## config.mk

```make
export PLATFORM = ihp-sg13g2
export DESIGN_NAME = adc_spi_capture
export DESIGN_NICKNAME = d
export VERILOG_FILES = /design/src/rtl/adc_spi_capture.sv
export SDC_FILE = /design/constraint.sdc
export NUM_CORES = 1
export LEC_CHECK = 0
export BUFFER_PORTS_ARGS = -buffer_cell sg13g2_buf_1
export CORE_MARGIN = 24
export CORE_UTILIZATION = 53
export CTS_BUF_LIST = sg13g2_buf_8
export CTS_CLUSTER_SIZE = 5
export DETAILED_ROUTE_END_ITERATION = 6
export HOLD_SLACK_MARGIN = 0.03
export MAX_ROUTING_LAYER = Metal4
export PLACE_DENSITY = 0.77
export SETUP_SLACK_MARGIN = 0.02
export SLEW_MARGIN = 10
export SYNTH_ARGS = -nofsm -noshare
export SYNTH_HDL_FRONTEND = slang
export SYNTH_SLANG_ARGS = --single-unit
```

## constraint.sdc

```tcl
create_clock -name clk -period 1.39 [get_ports clk]
set_input_delay 0.139 -clock clk [delete_from_list [all_inputs] [get_ports clk]]
set_output_delay 0.139 -clock clk [all_outputs]
set_load 0.01 [all_outputs]
```

## src/rtl/adc_spi_capture.sv

```systemverilog
// Multi-lane SPI ADC acquisition engine: drives CNV_n/SCK, deserialises SDO lanes
// into parallel sample words with per-lane ready strobes, burst/continuous modes.
module adc_spi_capture #(
    parameter int N_LANES     = 8,
    parameter int N_SCK       = 4,
    parameter int SAMPLE_BITS = 16,
    parameter int SCK_DIV     = 2,
    parameter int CONV_CYCLES = 4,
    parameter int WAIT_CYCLES = 60,
    parameter int GAP_CYCLES  = 4,
    parameter int CNT_W       = 16
) (
    input  logic                           clk,
    input  logic                           rst,
    input  logic                           i_start,
    input  logic                           i_stop,
    input  logic                           i_mode,
    input  logic [CNT_W-1:0]               i_samples_count,
    input  logic [N_LANES-1:0]             i_lane_en,
    output logic                           o_busy,
    output logic                           o_finished,
    output logic [CNT_W-1:0]               o_sample_cnt,
    output logic [N_SCK-1:0]               o_ADC_CNV_n,
    output logic [N_SCK-1:0]               o_ADC_SCK,
    input  logic [N_LANES-1:0]             i_ADC_SDO,
    output logic [N_LANES*SAMPLE_BITS-1:0] o_data,
    output logic [N_LANES-1:0]             o_rdy
);

    localparam int M_A    = (CONV_CYCLES > WAIT_CYCLES) ? CONV_CYCLES : WAIT_CYCLES;
    localparam int M_B    = (GAP_CYCLES > 2 * SCK_DIV) ? GAP_CYCLES : 2 * SCK_DIV;
    localparam int PH_MAX = (M_A > M_B) ? M_A : M_B;
    localparam int PH_W   = $clog2(PH_MAX + 1);
    localparam int BIT_W  = $clog2(SAMPLE_BITS + 1);
    localparam int DW     = N_LANES * SAMPLE_BITS;

    typedef enum logic [2:0] {
        IDLE  = 3'd0,
        CONV  = 3'd1,
        WAIT  = 3'd2,
        SHIFT = 3'd3,
        GAP   = 3'd4
    } state_t;

    state_t              state_q, state_d;
    logic [PH_W-1:0]     cnt_q, cnt_d;
    logic [BIT_W-1:0]    bit_q, bit_d;
    logic [DW-1:0]       shift_q, shift_d;
    logic [DW-1:0]       data_q, data_d;
    logic [N_LANES-1:0]  rdy_q, rdy_d;
    logic [N_LANES-1:0]  en_q, en_d;
    logic [CNT_W-1:0]    scnt_q, scnt_d;
    logic [CNT_W-1:0]    count_q, count_d;
    logic                mode_q, mode_d;
    logic                stop_q, stop_d;
    logic                fin_q, fin_d;
    logic                busy_q, busy_d;
    logic [N_SCK-1:0]    cnv_n_q, cnv_n_d;
    logic [N_SCK-1:0]    sck_q, sck_d;

    // Next-state, datapath and registered-output decode
    always_comb begin
        state_d = state_q;
        cnt_d   = cnt_q;
        bit_d   = bit_q;
        shift_d = shift_q;
        data_d  = data_q;
        rdy_d   = '0;
        en_d    = en_q;
        scnt_d  = scnt_q;
        count_d = count_q;
        mode_d  = mode_q;
        fin_d   = 1'b0;
        stop_d  = stop_q;

        if (state_q != IDLE && i_stop) begin
            stop_d = 1'b1;
        end else begin
            stop_d = stop_q;
        end

        case (state_q)
            IDLE: begin
                stop_d = 1'b0;
                if (i_start) begin
                    mode_d  = i_mode;
                    count_d = i_samples_count;
                    en_d    = i_lane_en;
                    scnt_d  = '0;
                    if (i_mode && (i_samples_count == '0)) begin
                        fin_d = 1'b1;
                    end else begin
                        state_d = CONV;
                        cnt_d   = '0;
                    end
                end else begin
                    state_d = IDLE;
                end
            end
            CONV: begin
                if (cnt_q == PH_W'(CONV_CYCLES - 1)) begin
                    state_d = WAIT;
                    cnt_d   = '0;
                end else begin
                    cnt_d = cnt_q + PH_W'(1);
                end
            end
            WAIT: begin
                if (cnt_q == PH_W'(WAIT_CYCLES - 1)) begin
                    state_d = SHIFT;
                    cnt_d   = '0;
                    bit_d   = '0;
                end else begin
                    cnt_d = cnt_q + PH_W'(1);
                end
            end
            SHIFT: begin
                // SDO is captured on the last clk of each SCK-high phase
                if (cnt_q == PH_W'(SCK_DIV - 1)) begin
                    for (int k = 0; k < N_LANES; k++) begin
                        shift_d[k*SAMPLE_BITS +: SAMPLE_BITS] =
                            (shift_q[k*SAMPLE_BITS +: SAMPLE_BITS] << 1)
                            | SAMPLE_BITS'(i_ADC_SDO[k]);
                    end
                end else begin
                    shift_d = shift_q;
                end
                if (cnt_q == PH_W'(2 * SCK_DIV - 1)) begin
                    cnt_d = '0;
                    if (bit_q == BIT_W'(SAMPLE_BITS - 1)) begin
                        state_d = GAP;
                        rdy_d   = en_q;
                        scnt_d  = scnt_q + CNT_W'(1);
                        for (int k = 0; k < N_LANES; k++) begin
                            data_d[k*SAMPLE_BITS +: SAMPLE_BITS] = en_q[k]
                                ? shift_q[k*SAMPLE_BITS +: SAMPLE_BITS]
                                : {SAMPLE_BITS{1'b0}};
                        end
                    end else begin
                        bit_d = bit_q + BIT_W'(1);
                    end
                end else begin
                    cnt_d = cnt_q + PH_W'(1);
                end
            end
            GAP: begin
                if (cnt_q == PH_W'(GAP_CYCLES - 1)) begin
                    cnt_d = '0;
                    if ((mode_q && (scnt_q == count_q)) || stop_q || i_stop) begin
                        state_d = IDLE;
                        fin_d   = 1'b1;
                        stop_d  = 1'b0;
                    end else begin
                        state_d = CONV;
                    end
                end else begin
                    cnt_d = cnt_q + PH_W'(1);
                end
            end
            default: begin
                state_d = IDLE;
                cnt_d   = '0;
            end
        endcase

        busy_d = (state_d != IDLE);
        if (state_d == CONV) begin
            cnv_n_d = '0;
        end else begin
            cnv_n_d = '1;
        end
        if (state_d == SHIFT && cnt_d < PH_W'(SCK_DIV)) begin
            sck_d = '1;
        end else begin
            sck_d = '0;
        end
    end

    // State, counters and registered outputs
    always_ff @(posedge clk) begin
        if (rst) begin
            state_q <= IDLE;
            cnt_q   <= '0;
            bit_q   <= '0;
            shift_q <= '0;
            data_q  <= '0;
            rdy_q   <= '0;
            en_q    <= '0;
            scnt_q  <= '0;
            count_q <= '0;
            mode_q  <= 1'b0;
            stop_q  <= 1'b0;
            fin_q   <= 1'b0;
            busy_q  <= 1'b0;
            cnv_n_q <= '1;
            sck_q   <= '0;
        end else begin
            state_q <= state_d;
            cnt_q   <= cnt_d;
            bit_q   <= bit_d;
            shift_q <= shift_d;
            data_q  <= data_d;
            rdy_q   <= rdy_d;
            en_q    <= en_d;
            scnt_q  <= scnt_d;
            count_q <= count_d;
            mode_q  <= mode_d;
            stop_q  <= stop_d;
            fin_q   <= fin_d;
            busy_q  <= busy_d;
            cnv_n_q <= cnv_n_d;
            sck_q   <= sck_d;
        end
    end

    assign o_busy       = busy_q;
    assign o_finished   = fin_q;
    assign o_sample_cnt = scnt_q;
    assign o_ADC_CNV_n  = cnv_n_q;
    assign o_ADC_SCK    = sck_q;
    assign o_data       = data_q;
    assign o_rdy        = rdy_q;

endmodule

```

# Word level (Yosys, flattened, before mapping)
# Index checks and enable logic that the tools add are counted.
# Widths: inputs -> output; s select.
dict set report classes {
  div_mod_pow 0
  n_shift 0
  mul 0
  bitwise_logic 11
  n_lt_le_gt_ge 1
  add_sub_neg 3
  n_mux 41
  n_eq_ne 16
  n_reduce_logical 19
}
# op count
set ops {}
lappend ops {{$mux 16} 11}
lappend ops {{$or 16x1->16} 8}
lappend ops {{$pmux 16 s2} 1}
lappend ops {{$mux 6} 4}
lappend ops {{$mux 3} 7}
lappend ops {{$pmux 6 s3} 1}
lappend ops {{$add 16x1->16 const B} 1}
lappend ops {{$eq 16x16->1} 1}
lappend ops {{$logic_not 16->1} 1}
lappend ops {{$mux 5} 3}
lappend ops {{$pmux 3 s5} 1}
lappend ops {{$ne 2x2->1 const B} 5}
lappend ops {{$pmux 5 s2} 1}
lappend ops {{$eq 3x2->1 const B} 3}
lappend ops {{$mux 1} 8}
lappend ops {{$mux 4} 2}
lappend ops {{$reduce_and 4->1} 2}
lappend ops {{$add 6x1->6 const B} 1}
lappend ops {{$eq 3x1->1 const B} 2}
lappend ops {{$eq 6x1->1 const B} 1}
lappend ops {{$eq 6x2->1 const B} 1}
lappend ops {{$eq 6x6->1 const B} 1}
lappend ops {{$lt 6x2->1 const B} 1}
lappend ops {{$reduce_bool 3->1} 2}
lappend ops {{other kinds (13)} 22}
dict set report totals {
  rom_bits 0
  latchBits 0
  output_inout_bits 162
  memories 0
  ram_bits 0
  ff_bits 330
}

# Longest topological paths before layout
# Gate-level depths: netlist of the first run.
dict set report logic_depth {
  ltp_word 10
  depth_mapped 10
  mapped_depth_nobuf 6
}

# Least setup slack after synthesis of the first run
# OpenSTA, ideal clock, no wires.
dict set report synth_path {
  kind {register -> register}
  startpoint {register cnt_q[4]}
  endpoint {register data_q[103] (netlist: o_data[103])}
  path_slack_ns -0.011
  setup_time_ns 0.126
  n_path_buf 3
  path_stages_with_launch 10
  arrival_ns 1.274
  cell_sequence {dfrbpq_1 > buf_8 > or3_1 > nor4_2 > nand2_2 > nor2_2 > nand2_2 > buf_4 > buf_8 > o21ai_1}
}
dict set report synth_via {
  elab_chain_cells 2
}
# element line
set synth_rtl {}
lappend synth_rtl {{from (decl)} 46} ;# logic [PH_W-1:0] cnt_q, cnt_d;
lappend synth_rtl {{from (signal assigned)} 199} ;# cnt_q <= cnt_d;
lappend synth_rtl {{$eq 6x2->1} 128} ;# if (cnt_q == PH_W'(2 * SCK_DIV - 1)) begin
lappend synth_rtl {{$reduce_and 3->1 (no line)} n/a}
lappend synth_rtl {{to (signal assigned)} 202} ;# data_q <= data_d;
lappend synth_rtl {{to (decl)} 49} ;# logic [DW-1:0] data_q, data_d;
# No other way between the ends.
# A chain may end at the register's enable or synchronous reset.

# Worst setup path after layout of the first run
dict set report layout_path {
  startpoint {register cnt_q[4]}
  endpoint {register bit_q[2]}
}
dict set report layout_via {
  elab_chain_cells 3
  elab_cells_between_ends 5
}
# element line
set layout_rtl {}
lappend layout_rtl {{$eq 6x6->1 / $eq 6x2->1 (equally long branches)} {109, 128}}
lappend layout_rtl {{$ne 2x2->1 (no line)} n/a}
lappend layout_rtl {{$reduce_and 4->1 (no line) (*)} n/a}
lappend layout_rtl {{to (signal assigned)} 200} ;# bit_q <= bit_d;
lappend layout_rtl {{to (decl)} 47} ;# logic [BIT_W-1:0] bit_q, bit_d;
# Every way passes the cells marked *; elsewhere a longest branch is shown, timed or not.

==> run summary, run 1 <==
Status -> complete, but fails checks
Failing checks -> fanout limit
CTS root buffer -> buf_8
Initial antenna violation count -> 0
Crit path time final -> 1330 ps
Post-synth top area cell -> dfrbpq_1
Mapped Cells -> 1527
Final Cycle Share -> 95.5%
CP Launch Type -> register
Tap Count -> 0
Critical path, cell by cell -> buf_2 -> nand3_1 -> or4_1 -> a22oi_1 -> buf_2 -> nor2b_1 -> a221oi_1 -> nor2_1
Setup WS pre-CTS -> -124 ps
Core Box Area -> 47500 sq um
DIE WIDTH -> 269 microns
Clock Sinks -> 324
Metal4 Track Usage GR -> 0.291%
Fin util -> 70.4%
Routed vias -> 11600
Slew @ Worst Pin -> 225 ps
Reg clk slew, reported paths -> 30 ps
H-tree Lvls -> 4
Final #Nets -> 2288
Share of cells above drive strength 1 -> 9.23%
Fin. Hold Viols -> 0
Max-fanout violation count -> 1
Critical path's slowest cell -> or4_1
FF+latch count, synth -> 324
Routed Antenna Nets -> 0
Slew margin rel. -> 91.0%
GR peak layer -> Metal2
Synth Warn # -> 1
CP arrival -> 1520 ps
1st-pass router iterations -> 4
Skew final -> 9.30 ps
Dominant synthesized flop cell -> dfrbpq_1
Worst Hold Class -> in -> reg
Initial Util -> 54.3%
Final instance area -> 33400 sq um
Diodes inserted -> 0
Synth-to-Final Area Change -> 29.7%
DR vias/cell -> 5.12
Max Slew Vio Count -> 0
Detailed Route WL -> 50.8 mm
Syn avg cell area -> 16.9 sq um
Most frequent cell after synthesis -> nand2_1
Max Cap Violations -> 0
Max clock buf depth -> 3
Placed cell area -> 30000 sq um
GRT Metal3 Usage -> 13.3%
Initial drt markers -> 594
Register area share after synthesis -> 61.6%
Number of port buffers -> 198
Wire per inst -> 22.4 microns
Post-DP HPWL -> 38.6 mm
Crit Path Class -> reg -> reg
P_leak -> 1.09 uW
Top cells by area, synth -> dfrbpq_1, nand2_1, a21oi_1
Netlist Area Pre-Place -> 25800 sq um
Largest net degree at the start of global routing -> 17
Gr ovfl total -> 0
CP max FO -> 6
Die height -> 269 microns
GPL Wtd Cong -> 0.670
PD cells -> 630 nW/um^2
Total CTS buffers -> 82
Pwr Total -> 21100 uW
DRC violations left -> 0
First-pass GRT wire length -> 78.9 mm
Setup Viol. Count Final -> 0
Worst path most repeated cell -> buf_2
Vias in the first global route -> 11800
Synth unique cells -> 34
All-layer global routing usage -> 12.5%
RSZ-0062 raised after global routing -> true
Fmax -> 753 MHz
Worst path max stage delay -> 260 ps
Crit end category -> register
Cell Rows -> 57
Critical Path RT -> 1590 ps
Metal2 Track Usage GR -> 23.5%
Top-level port count -> 199
VDD IR max -> 15.7 mV
Synth top cells by count -> nand2_1, dfrbpq_1, a21oi_1, inv_1, o21ai_1
Clock latency on the worst-skew pair -> 330 ps
Die area -> 72100 sq um
Final worst slack -> 62.8 ps
Synth top area share -> 61.6%
CTS tree -> done
-- state kept, by name, indices dropped and copies added, names as in the netlist --
register and flops:
en_q 8, state_q 3, o_finished 1, o_busy 1, mode_q 1, o_ADC_CNV_n 1
count_q 16, o_sample_cnt 16, stop_q 1, o_data 128, o_rdy 8, cnt_q 6
o_ADC_SCK 1, shift_q 128, bit_q 5
-- final cells by class --
class / instances / area [sq um]
Fill cell: 2141 / 14000
Tie cell: 324 / 2350
Clock buffer: 97 / 2290
Inverter: 151 / 822
Timing Repair Buffer: 430 / 4010
Sequential cell: 324 / 15900
Clock inverter: 1 / 5.44
Multi-Input combinational cell: 938 / 8080
-- cells in the final DEF (no fill, tap or decap), types with 3 or more instances in the layout --
master,n
nand3_1,9
nand3b_1,5
or3_1,5
a221oi_1,4
nor4_2,3
a21oi_1,171
nor2b_1,10
nor2_1,34
nor3_2,6
a21o_1,4
or2_1,5
dfrbpq_1,322
buf_2,40
nand2_1,449
o21ai_1,142
nor4_1,4
nor3_1,15
nand2_2,11
tiehi,324
nand4_1,6
inv_1,152
xor2_1,6
buf_8,119
xnor2_1,26
dlygate4sd3_1,34
buf_4,21
and2_1,5
buf_1,313
-- logic make-up after synthesis --
family / synth area share (%)
AOI/OAI and AO/OA: 11.6
xor gates and xnor gates: 1.80
buffers and inverters: 7.39
DFF: 61.6
muxes: 0.141
other: 0.0282
and+or+nand+nor: 17.4
-- power by group --
part | switching (uW) | internal [uW]
Clock | 2720 | 5100
Sequential | 25.1 | 12700
Combinational | 345 | 190
-- per-layer routing --
metal   share of wire [%]  wire length [microns]  vias up
Metal1                  -                      -     6266
Metal2                 56                  28600     5083
Metal3                 40                  20500      257
Metal4                3.2                   1630        0
Metal5                  0                      0        -
-- timing repair --
item	in CTS	in global routing
setup buffers	2	24
gates resized for setup	4	64
hold buffers	34	0
pin swaps	1	17
endpoints found under the hold margin	34	0
endpoints found under the setup margin	100	265
-- final timing paths --
path / from / to / slack (ps) / cells past startpoint
hold / removal: rst / bit_q[2] / 120 / 2
hold reg to reg: o_data[48] / o_data[48] / 280 / 2
setup / recovery: cnt_q[4] / bit_q[2] / 60 / 8
setup reg to reg: cnt_q[4] / bit_q[2] / 60 / 8
-- critical path, delay by kind of cell (launching register included) --
family | cells | cell delay, ps
AND/OR/NAND/NOR | 4 | 520
buffers and inverters | 2 | 250
AO/OA/AOI/OAI | 2 | 230
flip-flops | 1 | 190
-- metrics by stage --
| stage | hold WS [ps] | TNS (ps) | instances |
|---|---|---|---|
| after floorplan | 245 | -552 | 1850 |
| after global placement | 269 | -4140 | 2107 |
| after detailed placement | 274 | -4750 | 2107 |
| after CTS | 88.3 | 0 | 2241 |
| after global routing | 125 | -50.8 | 2265 |
| final | 122 | 0 | 2265 |
Note: power is estimated with default switching activity, not from simulation.
==> inputs of run 2 (changes only) <==
BUFFER_PORTS_ARGS = unset   (was -buffer_cell sg13g2_buf_1)
CORE_ASPECT_RATIO = 1.2   (was unset)
CORE_UTILIZATION = 55   (was 53)
DONT_BUFFER_PORTS = 1   (was unset)
PLACE_DENSITY = 0.74   (was 0.77)
==> run 2 against run 1 <==
Against the previous run: the run ends with hold timing, fanout limit, setup timing unresolved; cell area is 3.6% lower; global-route usage is 0.12 points higher; non-clock buffer count is 197 lower; register-to-register slack worse by 90 ps; die area is 2.9% lower; clock skew is 2.5 ps higher; hold slack worse by 200 ps; sequential cell count stayed put; fmax is 6.1% lower; largest cell class unchanged.
==> run summary, run 2 (synthesis gave the netlist of run 1 again) <==
Most frequent cells in the layout -> nand2_1, dfrbpq_1, tiehi
Share of cells above drive strength 1 -> 10.3%
Max-fanout violation count -> 1
First-pass GRT wire length -> 75.9 mm
Status -> complete, but fails checks
H-tree Lvls -> 4
Critical path's slowest cell -> or3_1
VDD IR max -> 13.1 mV
Routed Antenna Nets -> 0
Final #Nets -> 2091
P_leak -> 1.08 uW
GPL Wtd Cong -> 0.682
CP Launch Type -> register
Post-DP HPWL -> 35.1 mm
Skew final -> 11.8 ps
Synth-to-Final Area Change -> 25.1%
CTS root buffer -> buf_8
Wire per inst -> 23.9 microns
Min-Delay Endpoint -> shift_q[84]
Crit Path Class -> reg -> reg
Final Non-Filler Cells -> 2068
DR vias/cell -> 5.28
Hold Slack -> -77.1 ps
Max Cap Violations -> 0
Failing checks -> hold timing, fanout limit, setup timing
Clock Sinks -> 324
Core Box Area -> 46200 sq um
DRC violations left -> 0
Worst R2R Path Depth -> 9
PD cells -> 652 nW/um^2
Max clock buf depth -> 3
Initial Util -> 55.8%
Setup Viol. Count Final -> 8
Reg clk slew, reported paths -> 30 ps
Initial drt markers -> 501
Top delay family on crit path -> simple AND/OR/NAND/NOR gates
Final Cycle Share -> 102%
Placed cell area -> 28600 sq um
Top-level port count -> 199
CTS tree -> done
Hold path startpoint -> rst
Routed vias -> 10900
Slew @ Worst Pin -> 228 ps
Number of port buffers -> 0
Final worst slack -> -23.5 ps
CP max FO -> 6
Worst path max stage delay -> 200 ps
Critical path, cell by cell -> or3_1 -> nor4_2 -> buf_2 -> buf_1 -> a21oi_2 -> buf_8 -> nand3b_1 -> xor2_1 -> nor2_1
Die area -> 70000 sq um
Vias in the first global route -> 11100
Metal4 routed WL -> 1.23 mm
Cell Rows -> 62
Diodes inserted -> 0
All-layer global routing usage -> 12.6%
Fin. Hold Viols -> 102
Critical Path RT -> 1600 ps
Fmax -> 707 MHz
Tap Count -> 0
Largest net degree at the start of global routing -> 111
Gr ovfl total -> 0
Reg2reg start -> cnt_q[4]
Final instance area -> 32200 sq um
DIE WIDTH -> 246 microns
Hold Path Stages -> 1
Post-route Metal2 wirelength -> 27.1 mm
Total CTS buffers -> 82
RR Endpoint -> o_sample_cnt[2]
Die height -> 285 microns
Worst Hold Class -> in -> reg
Initial antenna violation count -> 0
Buf+Inv Stages, Crit Path -> 3
1st-pass router iterations -> 4
Detailed Route WL -> 49.4 mm
Placed cell count -> 1894
Max Slew Vio Count -> 0
Reg2reg setup slack -> -20 ps
Clock latency on the worst-skew pair -> 330 ps
Crit end category -> register
CP arrival -> 1620 ps
DR WL Metal3 -> 21.1 mm
Slew margin rel. -> 90.9%
RSZ-0062 raised after global routing -> true
Most common cell after layout, fill and taps aside -> nand2_1
Crit path time final -> 1410 ps
-- run 2: cell types whose count changed in the layout (fill, tap and decap cells not counted), moves of 2 or more --
cell | before | now
buf_2 | 40 | 33
dfrbpq_1 | 322 | 324
nor2_2 | 2 | 5
buf_8 | 119 | 124
buf_16 | 0 | 3
buf_1 | 313 | 112
dlygate4sd3_1 | 34 | 37
dfrbpq_2 | 2 | 0
nor2_1 | 34 | 31
-- run 2: what timing repair did --
action,4_1_cts,5_1_grt
hold buffers,38,0
endpoints found under the setup margin,63,210
endpoints found under the hold margin,86,0
gates resized for setup,9,66
pin swaps,3,19
setup buffers,10,20
-- run 2: how the worst max path moves through the flow --
stage | startpoint | endpoint | cells past startpoint
floorplan | cnt_q[1] | o_data[103] | 10
global route | cnt_q[5] | o_data[48] | 10
detailed placement | cnt_q[2] | o_data[19] | 10
CTS | cnt_q[3] | o_sample_cnt[10] | 9
finish | cnt_q[4] | o_sample_cnt[2] | 9
global placement | cnt_q[2] | o_data[68] | 8
-- run 2: layout make-up --
type	count	area [sq um]
Clock inverter	1	5.44
Multi-Input combinational cell	938	8100
Clock buffer	97	2290
Inverter	151	827
Timing Repair Buffer	233	2790
Tie cell	324	2350
Fill cell	2083	14000
Sequential cell	324	15900
-- run 2: per-stage QoR --
step	TNS (ps)	worst slack (ps)	util (%)	total power, uW	hold WS (ps)
2_1_floorplan	-552	-7.67	-	13100	245
3_3_place_gp	0	25.5	61.9	13200	250
3_5_place_dp	-56.9	-19.4	61.9	13200	252
4_1_cts	0	9.41	68.4	21000	-25.8
5_1_grt	-6750	-101	69.7	21600	42.0
6_report	-84.8	-23.5	69.7	21000	-77.1
-- run 2: metal layers --
| layer | global-route usage (%) | vias up | share of wire, % |
|---|---|---|---|
| Metal1 | - | 5861 | - |
| Metal2 | 23.3 | 4881 | 55 |
| Metal3 | 13.9 | 173 | 43 |
| Metal4 | 0.248 | 0 | 2.5 |
| Metal5 | - | - | 0 |
-- run 2: worst register-to-register path, delay by kind of cell, from the launching register on --
kind	cells	stage delay [ps]
flops	1	170
simple gates	4	520
xor+xnor	1	120
compound gates	1	130
buf+inv	3	340
-- run 2: power by group --
part	switching, uW	total [uW]	internal, uW
sequential	31.2	12700	12700
combinational	297	473	176
clock	2740	7830	5100
==> inputs of run 3 (changes only) <==
PLACE_DENSITY = 0.71   (was 0.74)
clock period = 1.4 ns   (was 1.39 ns; I/O delays follow)
==> run 3 against run 2 <==
Against the previous run: the flow still finishes with violations (hold timing, fanout limit, setup timing); clock power barely moved; setup slack improved by 20 ps; hold slack got worse by 14 ps; wire length fell by 0.17%; sequential cell count did not move; clock-buffer cell count did not move; fmax rose by 0.72%; clock skew fell by 3.4 ps; largest power group unchanged.
==> run summary, run 3 (synthesis gave the netlist of run 1 again) <==
Number of port buffers -> 0
1st-pass router iterations -> 5
H-tree Lvls -> 4
Sw power -> 3050 uW
Skew final -> 8.34 ps
Share of cells above drive strength 1 -> 10.2%
Largest net degree at the start of global routing -> 173
Core Box Area -> 46200 sq um
Status -> complete, but fails checks
Setup WS pre-CTS -> -99.4 ps
Die area -> 70000 sq um
Most frequent cells in the layout -> nand2_1, tiehi, dfrbpq_1
Comb power frac -> 2.0%
Reg clk slew, reported paths -> 30 ps
Clock Sinks -> 324
Hold path startpoint -> rst
CP max FO -> 4
Hold Path Stages -> 1
Clock latency on the worst-skew pair -> 330 ps
Fmax -> 713 MHz
Critical path, cell by cell -> buf_1 -> nand3_1 -> buf_1 -> or3_1 -> a221oi_1 -> a21oi_1 -> o21ai_1 -> and4_1
Crit Path Class -> reg -> reg
DR vias/cell -> 5.33
Detailed Route WL -> 49.3 mm
Min-Delay Endpoint -> bit_q[3]
Worst Hold Class -> in -> reg
Final instance area -> 31900 sq um
Area of the multi-input gates -> 8060 sq um
DIE WIDTH -> 246 microns
CP arrival -> 1610 ps
CP Launch Type -> register
Crit end category -> register
Setup Viol. Count Final -> 1
Top-level port count -> 199
VDD IR max -> 42.9 mV
CTS root buffer -> buf_8
Worst path max stage delay -> 210 ps
# fillers -> 2145
Total CTS buffers -> 82
Worst R2R Path Depth -> 8
Fin util -> 69.0%
Critical Path RT -> 1610 ps
Placed cell count -> 1890
Routed Antenna Nets -> 0
Max clock buf depth -> 3
Cell Int Power -> 17800 uW
Die height -> 285 microns
Post-DP HPWL -> 35.9 mm
Final #Nets -> 2072
Switching fraction of total power -> 14.6%
Initial Util -> 55.8%
Slew @ Worst Pin -> 782 ps
Top delay family on crit path -> simple AND/OR/NAND/NOR gates
Most common cell after layout, fill and taps aside -> nand2_1
Critical path's slowest cell -> a221oi_1
Crit path time final -> 1400 ps
All-layer global routing usage -> 12.6%
CTS tree -> done
DRC violations left -> 0
Final Non-Filler Cells -> 2049
First-pass GRT wire length -> 76.1 mm
Final Cycle Share -> 100%
Synth-to-Final Area Change -> 23.8%
RR Endpoint -> o_ADC_SCK[2]
RSZ-0062 raised after global routing -> true
Reg2reg setup slack -> -3 ps
Placed cell area -> 28500 sq um
Buf+Inv Stages, Crit Path -> 2
Sequential share of power -> 60.6%
Final worst slack -> -3.47 ps
Worst path most repeated cell -> buf_1
Wire per inst -> 24.1 microns
Gr ovfl total -> 0
Tap Count -> 0
Register Area -> 15900 sq um
Fin. Hold Viols -> 128
Slew margin rel. -> 68.8%
Routed vias -> 10900
P_leak -> 1.08 uW
Reg2reg start -> cnt_q[3]
Initial drt markers -> 646
Max Slew Vio Count -> 0
Diodes inserted -> 0
Failing checks -> hold timing, fanout limit, setup timing
Cell Rows -> 62
Max Cap Violations -> 0
Hold Slack -> -90.9 ps
Max-fanout violation count -> 2
GPL Wtd Cong -> 0.679
PD cells -> 653 nW/um^2
Vias in the first global route -> 11100
Initial antenna violation count -> 0
Clk pwr share -> 37.4%
[run 3: layer usage]
layer   vias to the layer above  global-route usage, %  wire length, microns
Metal5                        -                      -                     0
Metal3                      183                   14.0                 21200
Metal1                     5822                      -                     -
Metal4                        0                  0.173                  1150
Metal2                     4920                   23.3                 27000
[run 3: worst max path at each step]
stage,from,to,slack [ps],cells after the start
global route,cnt_q[3],o_ADC_SCK[2],-100,8
CTS,cnt_q[3],o_data[65],7,9
global placement,cnt_q[4],shift_q[99],-80,8
detailed placement,cnt_q[4],shift_q[7],-100,8
floorplan,cnt_q[1],o_data[103],2,10
finish,cnt_q[3],o_ADC_SCK[2],-3,8
[run 3: timing repair]
item,4_1_cts,5_1_grt
pin swaps,3,17
setup endpoints to repair,108,232
hold endpoints to repair,96,40
resized for setup,3,64
hold buffers,34,1
gates cloned,0,0
setup buffers,5,21
[run 3: area by class of cell]
type,count,share of cell area [%]
Clock buffer,97,7.17
Clock inverter,1,0.0171
Inverter,151,2.58
Multi-Input combinational cell,938,25.2
Sequential cell,324,49.7
Tie cell,324,7.37
Timing Repair Buffer,214,7.89
[run 3: through the flow]
stage               power [uW]  hold slack, ps  setup TNS (ps)
floorplan                13000             246               0
finish                   20900           -90.9           -3.47
global route             21400            44.9           -5010
detailed placement       13000             251           -5620
CTS                      20900           -67.8               0
global placement         13000             249           -4810
[run 3: power by group through the flow]
stage	Clock, uW	Combinational (uW)	Sequential (uW)
after global placement	0	303	12700
after detailed placement	0	307	12700
after CTS	7880	370	12600
after floorplan	0	284	12700
final	7810	421	12600
after global routing	8290	474	12600
